<file path="src/rtl/ascii2hex_accum.sv">
// ASCII hex-line accumulator: collects hex digits up to a CR and emits the word.
// Optional macro ASCII2HEX_LOWER_EN also accepts lowercase a-f as digits.
module ascii2hex_accum #(
    parameter int MAX_DIGITS = 4
) (
    input  logic                    clk,
    input  logic                    rst,
    input  logic [6:0]              in_char,
    input  logic                    in_valid,
    output logic                    in_ready,
    output logic [4*MAX_DIGITS-1:0] out_word,
    output logic [2:0]              out_count,
    output logic                    out_valid,
    input  logic                    out_ready,
    output logic                    err,
    output logic [1:0]              err_code
);

    localparam int W = 4 * MAX_DIGITS;
    localparam logic [2:0] MAX_CNT = 3'(MAX_DIGITS);

    typedef enum logic [1:0] {
        ST_ACC = 2'd0,
        ST_OUT = 2'd1,
        ST_ERR = 2'd2
    } state_t;

    state_t         state_q, state_d;
    logic [W-1:0]   word_q, word_d;
    logic [2:0]     count_q, count_d;
    logic           out_valid_q, out_valid_d;
    logic           err_q, err_d;
    logic [1:0]     err_code_q, err_code_d;

    logic           is_digit;
    logic           is_cr;
    logic [3:0]     nibble;
    logic           accept;

    always_comb begin
        is_digit = 1'b0;
        is_cr    = 1'b0;
        nibble   = 4'h0;
        if (in_char >= 7'h30 && in_char <= 7'h39) begin
            is_digit = 1'b1;
            nibble   = in_char[3:0];
        end else if (in_char >= 7'h41 && in_char <= 7'h46) begin
            is_digit = 1'b1;
            nibble   = in_char[3:0] + 4'd9;
`ifdef ASCII2HEX_LOWER_EN
        end else if (in_char >= 7'h61 && in_char <= 7'h66) begin
            is_digit = 1'b1;
            nibble   = in_char[3:0] + 4'd9;
`endif
        end else if (in_char == 7'h0D) begin
            is_cr = 1'b1;
        end
    end

    assign in_ready = (state_q != ST_OUT);
    assign accept   = in_valid && in_ready;

    always_comb begin
        state_d     = state_q;
        word_d      = word_q;
        count_d     = count_q;
        out_valid_d = out_valid_q;
        err_d       = err_q;
        err_code_d  = err_code_q;
        case (state_q)
            ST_ACC: begin
                if (accept) begin
                    if (is_digit) begin
                        if (count_q < MAX_CNT) begin
                            word_d  = (word_q << 4) | W'(nibble);
                            count_d = count_q + 3'd1;
                        end else begin
                            state_d    = ST_ERR;
                            err_d      = 1'b1;
                            err_code_d = 2'b10;
                        end
                    end else if (is_cr) begin
                        // An empty line produces nothing and stays in ACC.
                        if (count_q != 3'd0) begin
                            state_d     = ST_OUT;
                            out_valid_d = 1'b1;
                        end
                    end else begin
                        state_d    = ST_ERR;
                        err_d      = 1'b1;
                        err_code_d = 2'b01;
                    end
                end
            end
            ST_OUT: begin
                if (out_ready) begin
                    state_d     = ST_ACC;
                    word_d      = '0;
                    count_d     = 3'd0;
                    out_valid_d = 1'b0;
                end
            end
            ST_ERR: begin
                if (accept && is_cr) begin
                    state_d    = ST_ACC;
                    word_d     = '0;
                    count_d    = 3'd0;
                    err_d      = 1'b0;
                    err_code_d = 2'b00;
                end
            end
            default: begin
                state_d     = ST_ACC;
                word_d      = '0;
                count_d     = 3'd0;
                out_valid_d = 1'b0;
                err_d       = 1'b0;
                err_code_d  = 2'b00;
            end
        endcase
    end

    always_ff @(posedge clk or posedge rst) begin
        if (rst) begin
            state_q     <= ST_ACC;
            word_q      <= '0;
            count_q     <= 3'd0;
            out_valid_q <= 1'b0;
            err_q       <= 1'b0;
            err_code_q  <= 2'b00;
        end else begin
            state_q     <= state_d;
            word_q      <= word_d;
            count_q     <= count_d;
            out_valid_q <= out_valid_d;
            err_q       <= err_d;
            err_code_q  <= err_code_d;
        end
    end

    assign out_valid = out_valid_q;
    assign out_word  = out_valid_q ? word_q : '0;
    assign out_count = out_valid_q ? count_q : 3'd0;
    assign err       = err_q;
    assign err_code  = err_code_q;

endmodule
</file>
<file path="config.mk">
export PLATFORM = asap7
export DESIGN_NAME = ascii2hex_accum
export DESIGN_NICKNAME = d
export VERILOG_FILES = /design/src/rtl/ascii2hex_accum.sv
export SDC_FILE = /design/constraint.sdc
export NUM_CORES = 1
export LEC_CHECK = 0
export ABC_AREA = 1
export BUFFER_PORTS_ARGS = -buffer_cell BUFx2_ASAP7_75t_R
export CORE_MARGIN = 1
export CORE_UTILIZATION = 45
export CORNER = BC
export CTS_CLUSTER_SIZE = 20
export DETAILED_ROUTE_END_ITERATION = 8
export PLACE_DENSITY = 0.78
export SYNTH_ARGS = -nofsm -noshare
export SYNTH_HDL_FRONTEND = slang
export SYNTH_SLANG_ARGS = --single-unit
</file>
<file path="constraint.sdc">
# times in ps, capacitances in fF
create_clock -name clk -period 520 [get_ports clk]
set_clock_uncertainty 20 [all_clocks]
set_input_delay 52 -clock clk [delete_from_list [all_inputs] [get_ports clk]]
set_output_delay 52 -clock clk [all_outputs]
set_load 0.5 [all_outputs]
</file>
==> flow_metrics.env, run 1 <==
export IMPL_crit_fanout=21
export IMPL_cts_tree="done"
export IMPL_diodes=0
export IMPL_core_sq_um=55.1
export IMPL_clkSinkCount=25
export IMPL_cts_setup_buffers=0
export IMPL_die_w_microns=9.63
export IMPL_synth_most_common_cell="OAI21x1"
export IMPL_syn2layout_area_growth_pct=17.2
export IMPL_num_vias=1729
export IMPL_clk_latency_ps=37
export IMPL_clock_path_buffers=2
export IMPL_ctsHoldBuffers=0
export IMPL_timing_hold_ws_ps=12.3
export IMPL_place_area_sq_um=30.4
export IMPL_outcome="complete, no violations"
export IMPL_syn_avg_cell_area_sq_um=0.128
export IMPL_globalRouteOverflowTotal=0
export IMPL_cap_violations=0
export IMPL_placementRows=27
export IMPL_path_clk_slew_ps=30
export IMPL_crit_end="word_q[1]"
export IMPL_worstPathArrival_ps=273
export IMPL_min_from="in_char[0]"
export IMPL_r2r_start="state_q[1]"
export IMPL_gp_congestion=0.495
export IMPL_fin_ws_ps=251
export IMPL_setup_viol=0
export IMPL_synth_cell_types=29
export IMPL_grtUsageTotal_pct=5.91
export IMPL_hp_class="input pin to flop"
export IMPL_cts_made_buffers=3
export IMPL_r2r_end="word_q[1]"
export IMPL_cts_resized=0
export IMPL_tns_ps=0
export IMPL_syn_area_sq_um=26.2
export IMPL_ctsHtreeMaxLevel=1
export IMPL_final_area_sq_um=30.7
export IMPL_synth_largest_area_cell="DFFASRHQNx1"
export IMPL_grt_pass1_vias=1709
export IMPL_seq_area_frac_synth_pct=36.2
export IMPL_worst_pin_slew_ps=163
export IMPL_leakagePower_nw=14.2
export IMPL_yosys_top_cells_count="46 x OAI21x1, 40 x INVx1, 31 x NOR2x1"
export IMPL_finalCritPeriodShare_pct=51.8
export IMPL_grt_max_degree=26
export IMPL_portBuffers=34
export IMPL_crit_path_end_kind="flop"
export IMPL_grt_pass1_wl_microns=705
export IMPL_ys_ff_latch=25
export IMPL_drtPass1Iterations=2
export IMPL_wire_per_inst_microns=1.31
export IMPL_relSlewSlack_pct=49.0
export IMPL_ant_nets=0
export IMPL_dp_hpwl_microns=327
export IMPL_critPathKind="flop to flop"
export IMPL_powerDensity_nw_per_um2=8210
export IMPL_critPathLaunch="state_q[1]"
export IMPL_die_y_microns=9.63
export IMPL_rsz0062_at_grt="no"
export IMPL_crit_required_ps=524
export IMPL_synthFlopType="DFFASRHQNx1"
export IMPL_regToRegSetupSlack_ps=251
export IMPL_die_area_sq_um=92.8
export IMPL_finalHoldViolations=0
export IMPL_dpl_worst_slack_ps=248
export IMPL_fin_util_pct=55.7
export IMPL_rr_worst_depth=8
export IMPL_pin_count=35
export IMPL_drt_iter0_markers=35
export IMPL_critPathLaunchType="flop"
export IMPL_fin_nets=270
export IMPL_routed_wl_microns=409
export IMPL_drc=0
export IMPL_synth_top_area_share_pct=36.2
export IMPL_period_needed_ps=269
export IMPL_synth_warnings=1
export IMPL_fmax_mhz=3710
export IMPL_drive_gt1_share_pct=23.6
export IMPL_start_util_pct=47.6
export IMPL_cts_root_buf="BUFx2"
export IMPL_ir_worst_vdd_v=0.00181
export IMPL_vias_per_cell=5.54
export IMPL_synthArstFlopShare_pct=100
export IMPL_netlist_instances=205
export IMPL_maxSlewViolCount=0
export IMPL_synth_area_leaders="DFFASRHQNx1 36%, OAI21x1 20%, NOR2x1 10%"
==> sequential cells by signal (all words and copies together) (netlist names) <==
register,cells
word_q,16
count_q,3
err_code,2
state_q,2
err,1
out_valid,1
==> per-stage QoR <==
stage	power, mW	instances
after floorplan	0.207	229
after global placement	0.222	308
after detailed placement	0.223	308
after CTS	0.255	312
after global routing	0.263	312
final	0.252	312
==> how the worst min path moves through the flow <==
stage / slack (ps) / cells past startpoint / to
global route: 12 / 3 / word_q[0]
floorplan: 17 / 1 / err
detailed placement: 19 / 1 / err
CTS: 12 / 3 / word_q[0]
global placement: 18 / 1 / err
finish: 12 / 3 / word_q[0]
==> placed cells by master, fill, tap and decap left out, types with 3 or more instances in the layout <==
cell,count
NOR3x1,3
DFFASRHQNx1,25
AND2x2,5
NAND2x1,9
OAI21x1,46
TIEHIx1,25
BUFx2,38
NAND2x2,4
AO21x1,3
INVx1,40
OA21x2,3
AOI21x1,8
NOR2x1,31
==> layout make-up <==
cell class,count,area (sq um)
Clock buffer,4,0.292
Fill cell,312,24.4
Inverter,43,1.94
Tap cell,54,1.57
Timing Repair Buffer,35,2.57
Sequential cell,25,9.48
Multi-Input combinational cell,126,13.8
Tie cell,25,1.09
==> where the power goes <==
| part | leakage (nW) | internal, mW | switching (mW) | total, mW |
|---|---|---|---|---|
| logic | 11.4 | 0.0442 | 0.0792 | 0.123 |
| clock network | 0.174 | 0.0104 | 0.0215 | 0.0319 |
| registers | 2.60 | 0.0699 | 0.0272 | 0.0971 |
==> metal layers <==
layer | global-route usage (%) | wire length [microns]
M2 | 12.8 | 148
M7 | 0 | 0
M5 | 2.41 | 16
M6 | 0 | 0
M4 | 1.68 | 40
M3 | 11.9 | 205
==> worst max-delay path: stages (launching register included) <==
cell and delay, ps:
DFFASRHQNx1 61, INVx1 21, NOR2x1 14, NAND2x1 20, OA21x2 21, NAND2x2 32
INVx2 17, NAND2x2 28, OAI21x1 17
==> cell families after synthesis <==
family,synth area share [%]
AO/OA/AOI/OAI,27.9
flip-flops,36.2
other,0.167
AND/OR/NAND/NOR,23.5
buffers and inverters,11.1
XOR/XNOR,1.22
(Power assumes the default switching activity.)
==> run 2, diff against run 1 <==
--- a/config.mk
+++ b/config.mk
@@ -12,7 +12,7 @@
 export CORNER = BC
 export CTS_CLUSTER_SIZE = 20
 export DETAILED_ROUTE_END_ITERATION = 8
-export PLACE_DENSITY = 0.78
+export PLACE_DENSITY = 0.8
 export SYNTH_ARGS = -nofsm -noshare
 export SYNTH_HDL_FRONTEND = slang
 export SYNTH_SLANG_ARGS = --single-unit
==> constraint.sdc (replaced) <==
# times in ps, capacitances in fF
create_clock -name clk -period 240 [get_ports clk]
set_clock_uncertainty 20 [all_clocks]
set_input_delay 24 -clock clk [delete_from_list [all_inputs] [get_ports clk]]
set_output_delay 24 -clock clk [all_outputs]
set_load 0.5 [all_outputs]
==> run 2 against run 1 <==
Core utilization grew 1.4 points. Register-to-register slack got worse by 240 ps. Non-clock buffer count up 10. Die area did not move. Combinational power grew to 2.5 times the previous value. Count of clock-buffer cells in the layout unchanged. Routed wire length rose by 4.9%. Flip-flop and latch count stayed put. Critical path type unchanged.
==> flow_metrics.env, run 2 (synthesized netlist as in run 1, its figures left out) <==
export IMPL_fin_nets=280
export IMPL_start_util_pct=47.6
export IMPL_setup_viol=0
export IMPL_portBuffers=34
export IMPL_drtPass1Iterations=2
export IMPL_ctsHoldBuffers=6
export IMPL_clk_latency_ps=36
export IMPL_clkSinkCount=25
export IMPL_largest_register_ffs=16
export IMPL_cts_root_buf="BUFx2"
export IMPL_swShare_pct=49.9
export IMPL_finalCritPeriodShare_pct=96.9
export IMPL_instances_no_fill=322
export IMPL_layout_common_cells="46 x OAI21x1, 44 x BUFx2, 40 x INVx1"
export IMPL_vias_per_cell=5.54
export IMPL_critPathBufInv=2
export IMPL_die_area_sq_um=92.8
export IMPL_timing_hold_ws_ps=1.74
export IMPL_seqPwrFrac_pct=32.7
export IMPL_syn2layout_area_growth_pct=20.2
export IMPL_grt_pass1_vias=1705
export IMPL_grt_pass1_wl_microns=739
export IMPL_globalRouteOverflowTotal=0
export IMPL_dp_hpwl_microns=350
export IMPL_period_needed_ps=232
export IMPL_relSlewSlack_pct=52.2
export IMPL_critPathSlowestCell="DFFASRHQNx1"
export IMPL_place_inst=312
export IMPL_maxSlewViolCount=0
export IMPL_die_w_microns=9.63
export IMPL_top_regs="word_q: 16 flops, count_q: 3 flops"
export IMPL_slowest_delay_ps=60
export IMPL_hp_class="input pin to asynchronous set/reset pin"
export IMPL_cts_tree="done"
export IMPL_pin_count=35
export IMPL_power_frac_clock_pct=12.1
export IMPL_grt_max_degree=26
export IMPL_routed_wl_microns=429
export IMPL_critPathKind="flop to flop"
export IMPL_rsz0062_at_grt="no"
export IMPL_power_frac_comb_pct=55.3
export IMPL_drc=0
export IMPL_largest_register="word_q"
export IMPL_rr_worst_depth=8
export IMPL_tns_ps=0
export IMPL_power_switching_uw=280
export IMPL_crit_path_end_kind="flop"
export IMPL_path_clk_slew_ps=29
export IMPL_path_cells="INVx1, NOR2x1, NAND2x1, OA21x2, NAND2x2, INVx2, NAND2x2, OAI21x1"
export IMPL_p_int_uw=281
export IMPL_finalHoldViolations=0
export IMPL_ir_worst_vdd_v=0.00377
export IMPL_powerDensity_nw_per_um2=17800
export IMPL_nFillCells=308
export IMPL_crit_required_ps=243
export IMPL_placementRows=27
export IMPL_grtUsageTotal_pct=6.21
export IMPL_worstPathArrival_ps=235
export IMPL_outcome="complete, no violations"
export IMPL_multiInputGateArea_sq_um=13.8
export IMPL_final_common_cell="OAI21x1"
export IMPL_cap_violations=0
export IMPL_ant_nets=0
export IMPL_num_vias=1783
export IMPL_worst_pin_slew_ps=153
export IMPL_cts_made_buffers=3
export IMPL_wire_per_inst_microns=1.33
export IMPL_gp_congestion=0.503
export IMPL_register_area_sq_um=9.48
export IMPL_regToRegSetupSlack_ps=8
export IMPL_r2r_start="state_q[1]"
export IMPL_core_sq_um=55.1
export IMPL_ctsHtreeMaxLevel=1
export IMPL_cts_setup_buffers=0
export IMPL_clock_path_buffers=2
export IMPL_critPathLaunchType="flop"
export IMPL_critPathMostFrequentCell="NAND2x2"
export IMPL_leakagePower_nw=14.8
export IMPL_diodes=0
export IMPL_drt_iter0_markers=31
export IMPL_die_y_microns=9.63
export IMPL_fmax_mhz=4300
export IMPL_crit_family="simple AND/OR/NAND/NOR gates"
export IMPL_r2r_end="word_q[2]"
export IMPL_crit_fanout=16
export IMPL_cts_resized=0
export IMPL_drive_gt1_share_pct=26.5
-- run 2: changes by cell type in the layout (fill, tap and decap cells not counted), sizes merged --
cell and change:
BUF +10
-- run 2: area by class of cell --
cell class / count / area share (%)
tap: 54 / 5.00
tie: 25 / 3.47
inverter: 43 / 6.15
multi-input combinational: 126 / 43.7
clock buffer: 4 / 0.925
sequential: 25 / 30.1
timing repair buffer: 45 / 10.6
-- run 2: worst max path at each step --
stage | from | end | slack [ps] | cells after the start
final | state_q[1] | word_q[2] | 8 | 8
after global routing | state_q[1] | word_q[2] | 2 | 8
after CTS | state_q[1] | word_q[2] | 9 | 8
after detailed placement | state_q[1] | word_q[2] | 14 | 8
after global placement | state_q[1] | word_q[1] | 19 | 8
after floorplan | state_q[1] | count_q[1] | 22 | 8
-- run 2: per-layer routing --
layer	share of wire, %	GRT usage, %	routed length [microns]
M7	0	0	0
M6	0	0	0
M5	4.0	2.13	17
M4	7.9	1.68	34
M3	50	13.0	216
M2	38	13.4	161
-- run 2: per-stage QoR --
step	setup WS [ps]	utilization [%]	power [mW]	area, sq um
floorplan	22.1	-	0.450	27.3
global placement	18.9	55.8	0.495	30.8
detailed placement	14.2	55.8	0.497	30.8
CTS	8.64	57.2	0.566	31.5
global route	2.34	57.2	0.586	31.5
finish	7.51	57.2	0.562	31.5
-- run 2: worst reg2reg max path, stage delays in order (launching register included) --
cell	delay, ps
DFFASRHQNx1	60
INVx1	21
NOR2x1	14
NAND2x1	19
OA21x2	22
NAND2x2	9
INVx2	9
NAND2x2	25
OAI21x1	20
-- run 2: power groups by stage --
| stage | logic, mW | clock network (mW) | registers [mW] |
|---|---|---|---|
| final | 0.310 | 0.0677 | 0.184 |
| after global routing | 0.327 | 0.0736 | 0.186 |
| after CTS | 0.313 | 0.0692 | 0.184 |
| after detailed placement | 0.310 | 0 | 0.187 |
| after global placement | 0.308 | 0 | 0.187 |
| after floorplan | 0.265 | 0 | 0.184 |
==> run 3, diff against run 2 <==
--- a/config.mk
+++ b/config.mk
@@ -12,7 +12,7 @@
 export CORNER = BC
 export CTS_CLUSTER_SIZE = 20
 export DETAILED_ROUTE_END_ITERATION = 8
-export PLACE_DENSITY = 0.8
+export PLACE_DENSITY_LB_ADDON = 0.15
 export SYNTH_ARGS = -nofsm -noshare
 export SYNTH_HDL_FRONTEND = slang
 export SYNTH_SLANG_ARGS = --single-unit
==> run 3 against run 2 <==
Register-to-register slack better by 4 ps. Die area unchanged. Via count up 0.11%. Design area up 2.0%. Largest power group unchanged. Sequential share of layout area down 0.59 points.
==> flow_metrics.env, run 3 (synthesized netlist as in run 1, its figures left out) <==
export IMPL_globalRouteOverflowTotal=0
export IMPL_pin_count=35
export IMPL_clkSinkCount=25
export IMPL_top_regs="word_q: 16 flops, count_q: 3 flops"
export IMPL_r2r_end="word_q[14]"
export IMPL_path_cells="INVx1, NOR2x1, NAND2x1, OA21x2, NAND2x2, INVx2, NAND2x2, BUFx6f, OAI21x1"
export IMPL_hp_class="input pin to asynchronous set/reset pin"
export IMPL_vias_per_cell=5.44
export IMPL_regToRegSetupSlack_ps=11
export IMPL_largest_register_ffs=16
export IMPL_routed_wl_microns=431
export IMPL_crit_end="word_q[14]"
export IMPL_period_needed_ps=229
export IMPL_critPathLaunchType="flop"
export IMPL_layout_common_cells="46 x OAI21x1, 45 x BUFx2, 40 x INVx1"
export IMPL_m3WireLength_microns=212
export IMPL_instances_no_fill=328
export IMPL_clk_latency_ps=36
export IMPL_worstPathArrival_ps=232
export IMPL_slowest_delay_ps=55
export IMPL_crit_path_end_kind="flop"
export IMPL_cts_resized=0
export IMPL_dp_hpwl_microns=347
export IMPL_ir_worst_vdd_v=0.00438
export IMPL_portBuffers=34
export IMPL_dr_wl_m4_microns=29
export IMPL_start_util_pct=47.6
export IMPL_grt_pass1_vias=1733
export IMPL_maxSlewViolCount=0
export IMPL_drive_gt1_share_pct=28.1
export IMPL_core_sq_um=55.1
export IMPL_largest_register="word_q"
export IMPL_worstSetupPathDepth=9
export IMPL_critPathMostFrequentCell="NAND2x2"
export IMPL_critPathLaunch="state_q[1]"
export IMPL_worst_pin_slew_ps=152
export IMPL_finalCritPeriodShare_pct=95.2
export IMPL_place_inst=313
export IMPL_placementRows=27
export IMPL_drtPass1Iterations=3
export IMPL_leakagePower_nw=15.9
export IMPL_ctsHtreeMaxLevel=1
export IMPL_crit_family="simple AND/OR/NAND/NOR gates"
export IMPL_rsz0062_at_grt="no"
export IMPL_clock_path_buffers=2
export IMPL_powerDensity_nw_per_um2=17700
export IMPL_num_vias=1785
export IMPL_cap_violations=0
export IMPL_finalHoldViolations=0
export IMPL_final_common_cell="OAI21x1"
export IMPL_drt_iter0_markers=23
export IMPL_outcome="complete, no violations"
export IMPL_final_area_sq_um=32.1
export IMPL_grt_max_degree=26
export IMPL_place_area_sq_um=30.9
export IMPL_relSlewSlack_pct=52.3
export IMPL_fin_nets=286
export IMPL_tns_ps=0
export IMPL_critPathBufInv=3
export IMPL_path_clk_slew_ps=30
export IMPL_diodes=0
export IMPL_critPathKind="flop to flop"
export IMPL_grtUsageTotal_pct=6.29
export IMPL_fin_util_pct=58.3
export IMPL_fmax_mhz=4370
export IMPL_rr_worst_depth=9
export IMPL_crit_fanout=10
export IMPL_die_y_microns=9.63
export IMPL_die_w_microns=9.63
export IMPL_cts_tree="done"
export IMPL_cts_made_buffers=3
export IMPL_gp_congestion=0.497
export IMPL_crit_required_ps=243
export IMPL_critPathSlowestCell="DFFASRHQNx1"
export IMPL_die_area_sq_um=92.8
export IMPL_setup_viol=0
export IMPL_syn2layout_area_growth_pct=22.6
export IMPL_drc=0
export IMPL_wl_m2_microns=171
export IMPL_cts_root_buf="BUFx2"
export IMPL_ant_nets=0
export IMPL_grt_pass1_wl_microns=746
export IMPL_wire_per_inst_microns=1.31
export IMPL_r2r_start="state_q[1]"
run 3: changes by cell type in the layout (fill, tap and decap cells not counted):
cell,delta
BUFx2,+1
BUFx6f,+2
BUFx3,+3
run 3: metal layers:
| layer | part of all wire, % | global-route usage [%] |
|---|---|---|
| M2 | 40 | 13.8 |
| M3 | 49 | 12.8 |
| M4 | 6.7 | 1.54 |
| M5 | 3.9 | 2.51 |
| M6 | 0 | 0 |
| M7 | 0 | 0 |
run 3: worst register-to-register path, stage by stage (launching register included):
cell and delay [ps]:
DFFASRHQNx1 55, INVx1 18, NOR2x1 13, NAND2x1 19
OA21x2 22, NAND2x2 17, INVx2 13, NAND2x2 10
BUFx6f 20, OAI21x1 10
run 3: worst min path at each step:
| stage | from | to | slack, ps | depth (start not counted) |
|---|---|---|---|---|
| after floorplan | in_char[0] | word_q[0] | 7 | 2 |
| after global placement | err | err | 18 | 1 |
| after detailed placement | err | err | 18 | 1 |
| after CTS | in_char[2] | word_q[2] | 1 | 4 |
| after global routing | in_char[2] | word_q[2] | 1 | 4 |
| final | rst | err_code[1] | 1 | 2 |
run 3: report_power, final:
part | switching (mW) | internal (mW) | total [mW]
Sequential | 0.0309 | 0.151 | 0.182
Clock | 0.0460 | 0.0224 | 0.0684
Combinational | 0.205 | 0.113 | 0.318
run 3: area by class of cell:
type                            instances  area, sq um
Clock buffer                            4        0.292
Sequential cell                        25         9.48
Inverter                               43         1.94
Tie cell                               25         1.09
Tap cell                               54         1.57
Timing Repair Buffer                   51         3.98
Fill cell                             335         23.0
Multi-Input combinational cell        126         13.8
run 3: stage by stage:
| step | hold WS [ps] | setup slack, ps | power (mW) |
|---|---|---|---|
| 2_1_floorplan | 6.92 | 22.1 | 0.450 |
| 3_3_place_gp | 18.2 | 5.33 | 0.497 |
| 3_5_place_dp | 18.4 | 2.27 | 0.499 |
| 4_1_cts | 1.43 | 4.99 | 0.572 |
| 5_1_grt | 1.50 | 4.14 | 0.593 |
| 6_report | 1.19 | 11.4 | 0.569 |
run 3: what timing repair did:
action	CTS	global route
hold endpoints to repair	4	0
endpoints found under the setup margin	11	14
setup buffers	1	3
hold buffers	7	0
pin swaps	0	1
